[config.mk]
export PLATFORM = ihp-sg13g2
export DESIGN_NAME = bell_sequencer_flat
export DESIGN_NICKNAME = d
export VERILOG_FILES = /design/src/rtl/bell_sequencer_if.sv /design/src/rtl/bell_sequencer.sv /design/src/flat_wrapper.sv
export SDC_FILE = /design/constraint.sdc
export NUM_CORES = 1
export LEC_CHECK = 0
export BUFFER_PORTS_ARGS = -buffer_cell sg13g2_buf_2
export CAP_MARGIN = 20
export CORE_UTILIZATION = 35
export DETAILED_ROUTE_END_ITERATION = 12
export PLACE_DENSITY_LB_ADDON = 0.25
export REMOVE_ABC_BUFFERS = 1
export SLEW_MARGIN = 20
export SYNTH_ARGS = -nofsm -noshare
export SYNTH_HDL_FRONTEND = slang
export SYNTH_SLANG_ARGS = --single-unit
[constraint.sdc]
create_clock -name CP -period 1.9 [get_ports CP]
set_clock_uncertainty 0.2 [all_clocks]
set_input_delay 0 -clock CP [delete_from_list [all_inputs] [get_ports CP]]
set_output_delay 0 -clock CP [all_outputs]
set_load 0.02 [all_outputs]
[src/rtl/bell_sequencer_if.sv]
// Signal bundle between the timekeeping side (time counter, tone dividers, keys)
// and the bell sequencer that owns the buzzer pin.
interface bell_sequencer_if;
  logic        sec_tick;
  logic [23:0] hms;
  logic        toll_en;
  logic        alarm_en;
  logic [15:0] alarm_hm;
  logic        stop_key;
  logic        c500;
  logic        c1k;
  logic        bell;
  logic        busy;
  logic        alarm_active;
  logic [3:0]  strikes_left;

  modport master (
    output sec_tick, hms, toll_en, alarm_en, alarm_hm, stop_key, c500, c1k,
    input  bell, busy, alarm_active, strikes_left
  );

  modport slave (
    input  sec_tick, hms, toll_en, alarm_en, alarm_hm, stop_key, c500, c1k,
    output bell, busy, alarm_active, strikes_left
  );
endinterface

[src/rtl/bell_sequencer.sv]
// Hourly strike / minute alarm sequencer driving the single buzzer output.
// The alarm has priority over the strike; the silence key aborts either one.
module bell_sequencer #(
  parameter int ALARM_SECS = 60
) (
  input  logic            CP,
  input  logic            nCR,
  bell_sequencer_if.slave bus
);

  typedef enum logic [1:0] {
    IDLE       = 2'd0,
    STRIKE_ON  = 2'd1,
    STRIKE_OFF = 2'd2,
    ALARM      = 2'd3
  } state_t;

  state_t      state, state_nxt;
  logic [3:0]  strikes, strikes_nxt;
  logic [5:0]  cnt, cnt_nxt;
  logic        gate, gate_nxt;
  logic        tone_sel, tone_sel_nxt;
  logic [3:0]  hour12;
  logic        strike_trig, alarm_trig, in_strike;

  // BCD 24-hour value to 12-hour strike count; 0 means "do not strike".
  function automatic logic [3:0] to_hour12(input logic [7:0] h);
    logic [3:0] tens, ones;
    logic [4:0] bin;
    logic       valid;
    tens  = h[7:4];
    ones  = h[3:0];
    valid = (ones <= 4'd9) && ((tens <= 4'd1) || (tens == 4'd2 && ones <= 4'd3));
    case (tens)
      4'd0:    bin = {1'b0, ones};
      4'd1:    bin = {1'b0, ones} + 5'd10;
      default: bin = {1'b0, ones} + 5'd20;
    endcase
    if (!valid)
      to_hour12 = 4'd0;
    else if (bin == 5'd0)
      to_hour12 = 4'd12;
    else if (bin <= 5'd12)
      to_hour12 = bin[3:0];
    else
      to_hour12 = 4'(bin - 5'd12);
  endfunction

  assign hour12      = to_hour12(bus.hms[23:16]);
  assign strike_trig = bus.sec_tick && bus.toll_en && (bus.hms[15:0] == 16'h0000) &&
                       (hour12 != 4'd0);
  assign alarm_trig  = bus.sec_tick && bus.alarm_en && (bus.hms[23:8] == bus.alarm_hm) &&
                       (bus.hms[7:0] == 8'h00);
  assign in_strike   = (state == STRIKE_ON) || (state == STRIKE_OFF);

  always_comb begin
    state_nxt   = state;
    strikes_nxt = strikes;
    cnt_nxt     = cnt;
    if (state != IDLE && bus.stop_key) begin
      state_nxt   = IDLE;
      strikes_nxt = 4'd0;
      cnt_nxt     = 6'd0;
    end else if ((in_strike && !bus.toll_en) || (state == ALARM && !bus.alarm_en)) begin
      state_nxt   = IDLE;
      strikes_nxt = 4'd0;
      cnt_nxt     = 6'd0;
    end else if (in_strike && alarm_trig) begin
      state_nxt   = ALARM;
      strikes_nxt = 4'd0;
      cnt_nxt     = 6'd0;
    end else begin
      case (state)
        IDLE: begin
          // A silence key coinciding with a trigger keeps us idle.
          if (!bus.stop_key) begin
            if (alarm_trig) begin
              state_nxt = ALARM;
              cnt_nxt   = 6'd0;
            end else if (strike_trig) begin
              state_nxt   = STRIKE_ON;
              strikes_nxt = hour12;
            end
          end
        end
        STRIKE_ON: begin
          if (bus.sec_tick) begin
            state_nxt   = STRIKE_OFF;
            strikes_nxt = strikes - 4'd1;
          end
        end
        STRIKE_OFF: begin
          if (bus.sec_tick)
            state_nxt = (strikes == 4'd0) ? IDLE : STRIKE_ON;
        end
        ALARM: begin
          if (bus.sec_tick) begin
            if (cnt == 6'(ALARM_SECS - 1)) begin
              state_nxt = IDLE;
              cnt_nxt   = 6'd0;
            end else begin
              cnt_nxt = cnt + 6'd1;
            end
          end
        end
        default: state_nxt = IDLE;
      endcase
    end
  end

  // Gate and tone select are registered from the next state so the only
  // combinational path to the pin is the final AND with the tone.
  always_comb begin
    gate_nxt     = (state_nxt == STRIKE_ON) || (state_nxt == ALARM && !cnt_nxt[0]);
    tone_sel_nxt = (state_nxt == ALARM);
  end

  always_ff @(posedge CP or negedge nCR) begin
    if (!nCR) begin
      state    <= IDLE;
      strikes  <= 4'd0;
      cnt      <= 6'd0;
      gate     <= 1'b0;
      tone_sel <= 1'b0;
    end else begin
      state    <= state_nxt;
      strikes  <= strikes_nxt;
      cnt      <= cnt_nxt;
      gate     <= gate_nxt;
      tone_sel <= tone_sel_nxt;
    end
  end

  assign bus.bell         = gate & (tone_sel ? bus.c1k : bus.c500);
  assign bus.busy         = (state != IDLE);
  assign bus.alarm_active = (state == ALARM);
  assign bus.strikes_left = strikes;

endmodule

[src/flat_wrapper.sv]
// flat-port wrapper written by rule: the top's interface ports become plain ports
module bell_sequencer_flat 
#(
  parameter int ALARM_SECS = 60
)
  (CP, nCR, bus_sec_tick, bus_hms, bus_toll_en, bus_alarm_en, bus_alarm_hm, bus_stop_key, bus_c500, bus_c1k, bus_bell, bus_busy, bus_alarm_active, bus_strikes_left);
  bell_sequencer_if bus_i ();
  input  logic CP;
  input  logic nCR;
  input wire logic [$bits(bus_i.sec_tick)-1:0] bus_sec_tick;
  input wire logic [$bits(bus_i.hms)-1:0] bus_hms;
  input wire logic [$bits(bus_i.toll_en)-1:0] bus_toll_en;
  input wire logic [$bits(bus_i.alarm_en)-1:0] bus_alarm_en;
  input wire logic [$bits(bus_i.alarm_hm)-1:0] bus_alarm_hm;
  input wire logic [$bits(bus_i.stop_key)-1:0] bus_stop_key;
  input wire logic [$bits(bus_i.c500)-1:0] bus_c500;
  input wire logic [$bits(bus_i.c1k)-1:0] bus_c1k;
  output wire logic [$bits(bus_i.bell)-1:0] bus_bell;
  output wire logic [$bits(bus_i.busy)-1:0] bus_busy;
  output wire logic [$bits(bus_i.alarm_active)-1:0] bus_alarm_active;
  output wire logic [$bits(bus_i.strikes_left)-1:0] bus_strikes_left;
  assign bus_i.sec_tick = bus_sec_tick;
  assign bus_i.hms = bus_hms;
  assign bus_i.toll_en = bus_toll_en;
  assign bus_i.alarm_en = bus_alarm_en;
  assign bus_i.alarm_hm = bus_alarm_hm;
  assign bus_i.stop_key = bus_stop_key;
  assign bus_i.c500 = bus_c500;
  assign bus_i.c1k = bus_c1k;
  assign bus_bell = bus_i.bell;
  assign bus_busy = bus_i.busy;
  assign bus_alarm_active = bus_i.alarm_active;
  assign bus_strikes_left = bus_i.strikes_left;
  bell_sequencer #(.ALARM_SECS(ALARM_SECS)) u_core (.CP(CP), .nCR(nCR), .bus(bus_i));
endmodule
==> flow_summary.yaml, run 1 <==
status:
  status: "completed"
sta:
  slew_violations: 0
  setup_viol: 0
  timing_hold_violations_final: 0
  setup_tns_ns: 0
  fin_crit_ns: 1.52
  max_freq_mhz: 656
  timing.slew.headroom_pct: 90.2
  holdWs_ns: 0.0207
  drv_fanout: 0
  tightest_slew_ns: 0.247
  rsz0062_at_grt: "false"
  post-route-period-util_pct: 80.2
clocking:
  clk_pin_slew_ns: 0.04
  cts-resized-gates: 0
  cts_buffers: 3
  clk-insertion-delay-late_ns: 0.17
  cts_tree: "built"
  cts_buffer_depth: 2
  cts_num_sinks: 14
  clockRootBuffer: "buf_4"
  cts_htree_levels: 1
placed_design:
  gp_congestion: 0.559
  placed_cells: 254
  dpl-instance-area_um2: 2960
  dp_hpwl_um: 4910
  io_buffers: 54
power:
  peakVddDrop_v: 0.00232
  p_total_uw: 1010
  power.density_nw_per_um2: 328
  p_leak_uw: 0.253
setup_path:
  path_class: "primary input to register"
  cp-start-kind: "primary input"
  r2r_start: "u_core.state[1]"
  reg2reg_depth: 8
  cp-end-kind: "register"
  slowest_delay_ns: 0.34
  r2r_end: "u_core.bus.strikes_left[2]"
  crit_fanout: 6
  critical-path-slowest-cell: "dlygate4sd3_1"
  rrSetupSlack_ns: 0.39
  crit_chain: "dlygate4sd3_1, buf_2, xnor2_1, nand4_1, nor3_2, a21oi_1, a21oi_2, a21oi_2, a21o_1"
  arrival_ns: 1.38
  cp.required_ns: 1.76
  startpoint: "bus_hms[16]"
  crit_top_cell: "a21oi_2"
drt:
  wirelength_um: 5710
  dr.pass1.iters: 4
  final_antenna_net_count: 0
  drc: 0
  drt_iter0_drc: 67
  viasPerCell: 5.65
  dr_total_vias: 1479
  wire_per_inst_um: 21.8
hold_path:
  holdCritStartpoint: "bus_hms[23]"
  hold_depth: 6
  hold_class: "primary input to register"
  holdPathEnd: "u_core.bus.strikes_left[2]"
job:
  maxCapViolCount: 0
global_route:
  grt_first_pass_wirelength_um: 9090
  grt_pass1_vias: 1508
  antenna_found_initial: 0
  globalRoutemetal2Util_pct: 14.3
  grt_overflow: 0
  grt_max_degree: 9
  metal4_usage_pct: 0
  busiest_layer: "Metal2"
  groute.usage.overall_pct: 5.62
  use_metal3_pct: 8.84
floorplanning:
  row_count: 22
  die-area_um2: 14300
  core-area_um2: 6990
  start_util_pct: 35.9
  io_pins: 55
  die_w_um: 120
  die_h_um: 120
  n_tap_cell: 0
synthesis:
  synthTopCellsByArea: "dfrbpq_1, xnor2_1, a21oi_1"
  ys.flop_type: "dfrbpq_1"
  synth_cells: 199
  synth_top_area_cell: "dfrbpq_1"
  ys_seq_elements: 14
  netlist_area_um2: 2510
  synth_top_area_share_pct: 27.4
  synthTopCellsByCount: "nand2_1, xnor2_1, a21oi_1, nor2_1, o21ai_1"
  ys_types: 31
  synth.avg_cell_area_um2: 12.6
  synth-seq-area-share_pct: 27.4
  yosys_warnings: 1
finish:
  fin_cells: 262
  nets: 312
  nFillCells: 474
  diodes: 0
  synthToLayoutAreaGrowth_pct: 23.2
  stdcell_area_um2: 3090
  drive_gt1_share_pct: 24.8
[worst max-delay path by stage]
| stage | slack (ns) | to | depth (start not counted) |
|---|---|---|---|
| finish | 0.38 | u_core.cnt[3] | 9 |
| global route | 0.22 | u_core.bus.strikes_left[1] | 8 |
| CTS | 0.36 | u_core.cnt[3] | 9 |
| detailed placement | 0.40 | u_core.bus.strikes_left[2] | 8 |
| global placement | 0.39 | u_core.bus.strikes_left[2] | 8 |
| floorplan | 0.46 | u_core.cnt[5] | 7 |
[area by class of cell]
class                           instances  area, um2  area share (%)
Timing Repair Buffer                   65        615            19.9
Sequential cell                        14        686            22.2
Clock buffer                            3       43.5            1.41
Multi-Input combinational cell        164       1650            53.6
Inverter                               16       87.1            2.82
[cell families after synthesis]
logic type / after synthesis / share of synthesized area (%)
compound gates: 49 / 20.1
xor+xnor: 19 / 11.0
buf+inv: 21 / 6.59
flops: 14 / 27.4
mux: 1 / 0.724
simple gates: 95 / 34.3
[metal layers]
metal   routed length (um)  vias up
Metal1                   -      828
Metal2                2950      624
Metal3                2610       27
Metal4                 153        0
Metal5                   0        -
[registers in the layout (all words and copies together) (netlist names)]
signal                   count
u_core.cnt                   6
u_core.state                 2
u_core.bus.strikes_left      4
u_core.gate                  1
u_core.tone_sel              1
[placed cells by master (no fill, tap or decap), drive strengths merged, types with 4 or more instances in the layout]
cell         count
nand2b          10
nor4             4
nor2            18
and2             5
nor3            15
xnor2           18
a21oi           19
nand4            6
dfrbpq          14
a21o             7
o21ai           17
nand2           19
nand3            9
buf             63
dlygate4sd3      5
inv             16
nor2b            4
[critical path, delay by kind of cell]
kind            cells  cell delay, ns
xor+xnor            1            0.11
compound gates      4            0.50
buf+inv             2            0.45
simple gates        2            0.32
[power by group]
| part | total, uW | switching, uW | internal [uW] |
|---|---|---|---|
| Clock | 113 | 55.0 | 58.2 |
| Sequential | 505 | 30.8 | 474 |
| Combinational | 396 | 235 | 161 |
[through the flow]
step	setup slack, ns	util (%)
after CTS	0.362	44.2
final	0.377	44.2
after global placement	0.394	42.4
after floorplan	0.464	-
after detailed placement	0.398	42.4
after global routing	0.217	44.2
[repair_timing]
| action | CTS | global route |
|---|---|---|
| hold buffers | 5 | 0 |
| hold endpoints to repair | 12 | 0 |
| setup buffers | 0 | 0 |
Power figures use the tool's default switching activity.
==> run 2: changes to the inputs <==
- clock period: 1.9 -> 1.4 ns (I/O delays scaled with it)
==> run 2 against run 1 <==
Against the previous run:
- final cell count up 6.9%
- via count up 4.8%
- sequential power rose by 37%
- die area stayed put
- largest cell class unchanged
==> flow_summary.yaml, run 2 (synthesis results as in run 1) <==
status:
  status: "completed"
floorplanning:
  die_w_um: 120
  io_pins: 55
  row_count: 22
  die_h_um: 120
  n_tap_cell: 0
  core-area_um2: 6990
  die-area_um2: 14300
  start_util_pct: 35.9
setup_path:
  arrival_ns: 1.18
  slowest_delay_ns: 0.23
  path_buf_inv: 1
  path_class: "register to register"
  crit_fanout: 7
  crit_chain: "and2_1, nand4_1, buf_2, nand2b_1, nand2b_1, nor3_2, o21ai_1, a21oi_1"
  crit_top_cell: "nand2b_1"
  cp-start-kind: "register"
  cp.required_ns: 1.25
  crit_family: "simple AND/OR/NAND/NOR gates"
  cp-end-kind: "register"
  rrSetupSlack_ns: 0.07
  critical-path-slowest-cell: "dfrbpq_2"
drt:
  final_antenna_net_count: 0
  wirelength_um: 5990
  maxUsedRoutingLayer: "Metal4"
  metal2_length_um: 3320
  viasPerCell: 5.54
  wl_metal4_um: 31
  dr_total_vias: 1550
  drc: 0
  dr.pass1.iters: 4
  drt_iter0_drc: 58
  wl_metal3_um: 2640
  wire_per_inst_um: 21.4
finish:
  stdcell_area_um2: 3290
  largest-register: "u_core.cnt"
  diodes: 0
  drive_gt1_share_pct: 29.3
  largest_reg_flops: 6
  nets: 330
  layout_commonest_cell: "buf_2"
  final_cell_mix: "buf_2, buf_1, xnor2_1"
  synthToLayoutAreaGrowth_pct: 31.3
sta:
  max_freq_mhz: 751
  rsz0062_at_grt: "true"
  fin_crit_ns: 1.33
  holdWs_ns: 0.0304
  tightest_slew_ns: 0.282
  post-route-period-util_pct: 95.1
  setup_viol: 0
  timing.slew.headroom_pct: 88.8
  drv_fanout: 0
  slew_violations: 0
  setup_tns_ns: 0
  timing_hold_violations_final: 0
power:
  p_total_uw: 1450
  p_leak_uw: 0.243
  peakVddDrop_v: 0.00207
  power.density_nw_per_um2: 440
placed_design:
  gp_congestion: 0.586
  dpl-instance-area_um2: 3090
  io_buffers: 54
  dp_hpwl_um: 5090
clocking:
  cts_num_sinks: 14
  clk_pin_slew_ns: 0.04
  cts_buffer_depth: 2
  clockRootBuffer: "buf_4"
  cts_buffers: 3
  clk-insertion-delay-late_ns: 0.17
  cts_htree_levels: 1
  cts_tree: "built"
global_route:
  grt_pass1_vias: 1610
  grt_first_pass_wirelength_um: 9550
  grt_max_degree: 9
  grt_overflow: 0
  antenna_found_initial: 0
  groute.usage.overall_pct: 5.76
job:
  maxCapViolCount: 0
hold_path:
  hold_class: "primary input to register"
==> run 2: cell types whose count changed in the layout (fill, tap and decap cells not counted), sizes merged <==
cell	delta
dlygate4sd3	-1
buf	+18
dlygate4sd2	+1
==> run 2: worst min-delay path, cell delays in order <==
cell     delay [ns]
buf_2          0.06
buf_1          0.10
a21oi_1        0.08
a21oi_1        0.04
nand3_1        0.04
o21ai_1        0.04
==> run 2: per-layer routing <==
metal / track usage (%) / vias to the layer above
Metal1: - / 869
Metal2: 14.7 / 671
Metal3: 8.99 / 10
Metal4: 0 / 0
Metal5: 0 / -
==> run 2: layout make-up <==
type,count,area (um2)
Inverter,16,88.9
Clock buffer,3,43.5
Timing Repair Buffer,83,767
Multi-Input combinational cell,164,1700
Sequential cell,14,689
Fill cell,449,3700
==> run 2: timing repair <==
item,in CTS,in global routing
setup endpoints to repair,1,8
endpoints found under the hold margin,12,0
resized for setup,2,14
setup buffers,1,0
pin swaps,1,6
hold buffers,5,0
cloned,0,0
==> run 2: final timing paths <==
path                                                    to                  startpoint  cells past startpoint
max in group asynchronous                    u_core.cnt[1]                         nCR                      3
worst min-delay path            u_core.bus.strikes_left[0]                 bus_hms[16]                      6
worst max register to register               u_core.cnt[5]             u_core.state[1]                      8
worst min register to register  u_core.bus.strikes_left[3]  u_core.bus.strikes_left[3]                      2
min in group asynchronous                    u_core.cnt[4]                         nCR                      2
worst max-delay path                         u_core.cnt[5]             u_core.state[1]                      8
==> run 2: stage by stage <==
step	util, %	std cells	worst slack [ns]
2_1_floorplan	-	194	-0.0357
3_3_place_gp	44.2	271	-0.0632
3_5_place_dp	44.2	271	-0.0329
4_1_cts	46.2	280	0.0326
5_1_grt	47.1	280	-0.0433
6_report	47.1	280	0.0687
==> run 2: power breakdown <==
part,total [uW],switching (uW),internal [uW]
registers,691,44.6,647
logic,603,347,256
clock network,153,73.5,78.9
total,1450,465,981
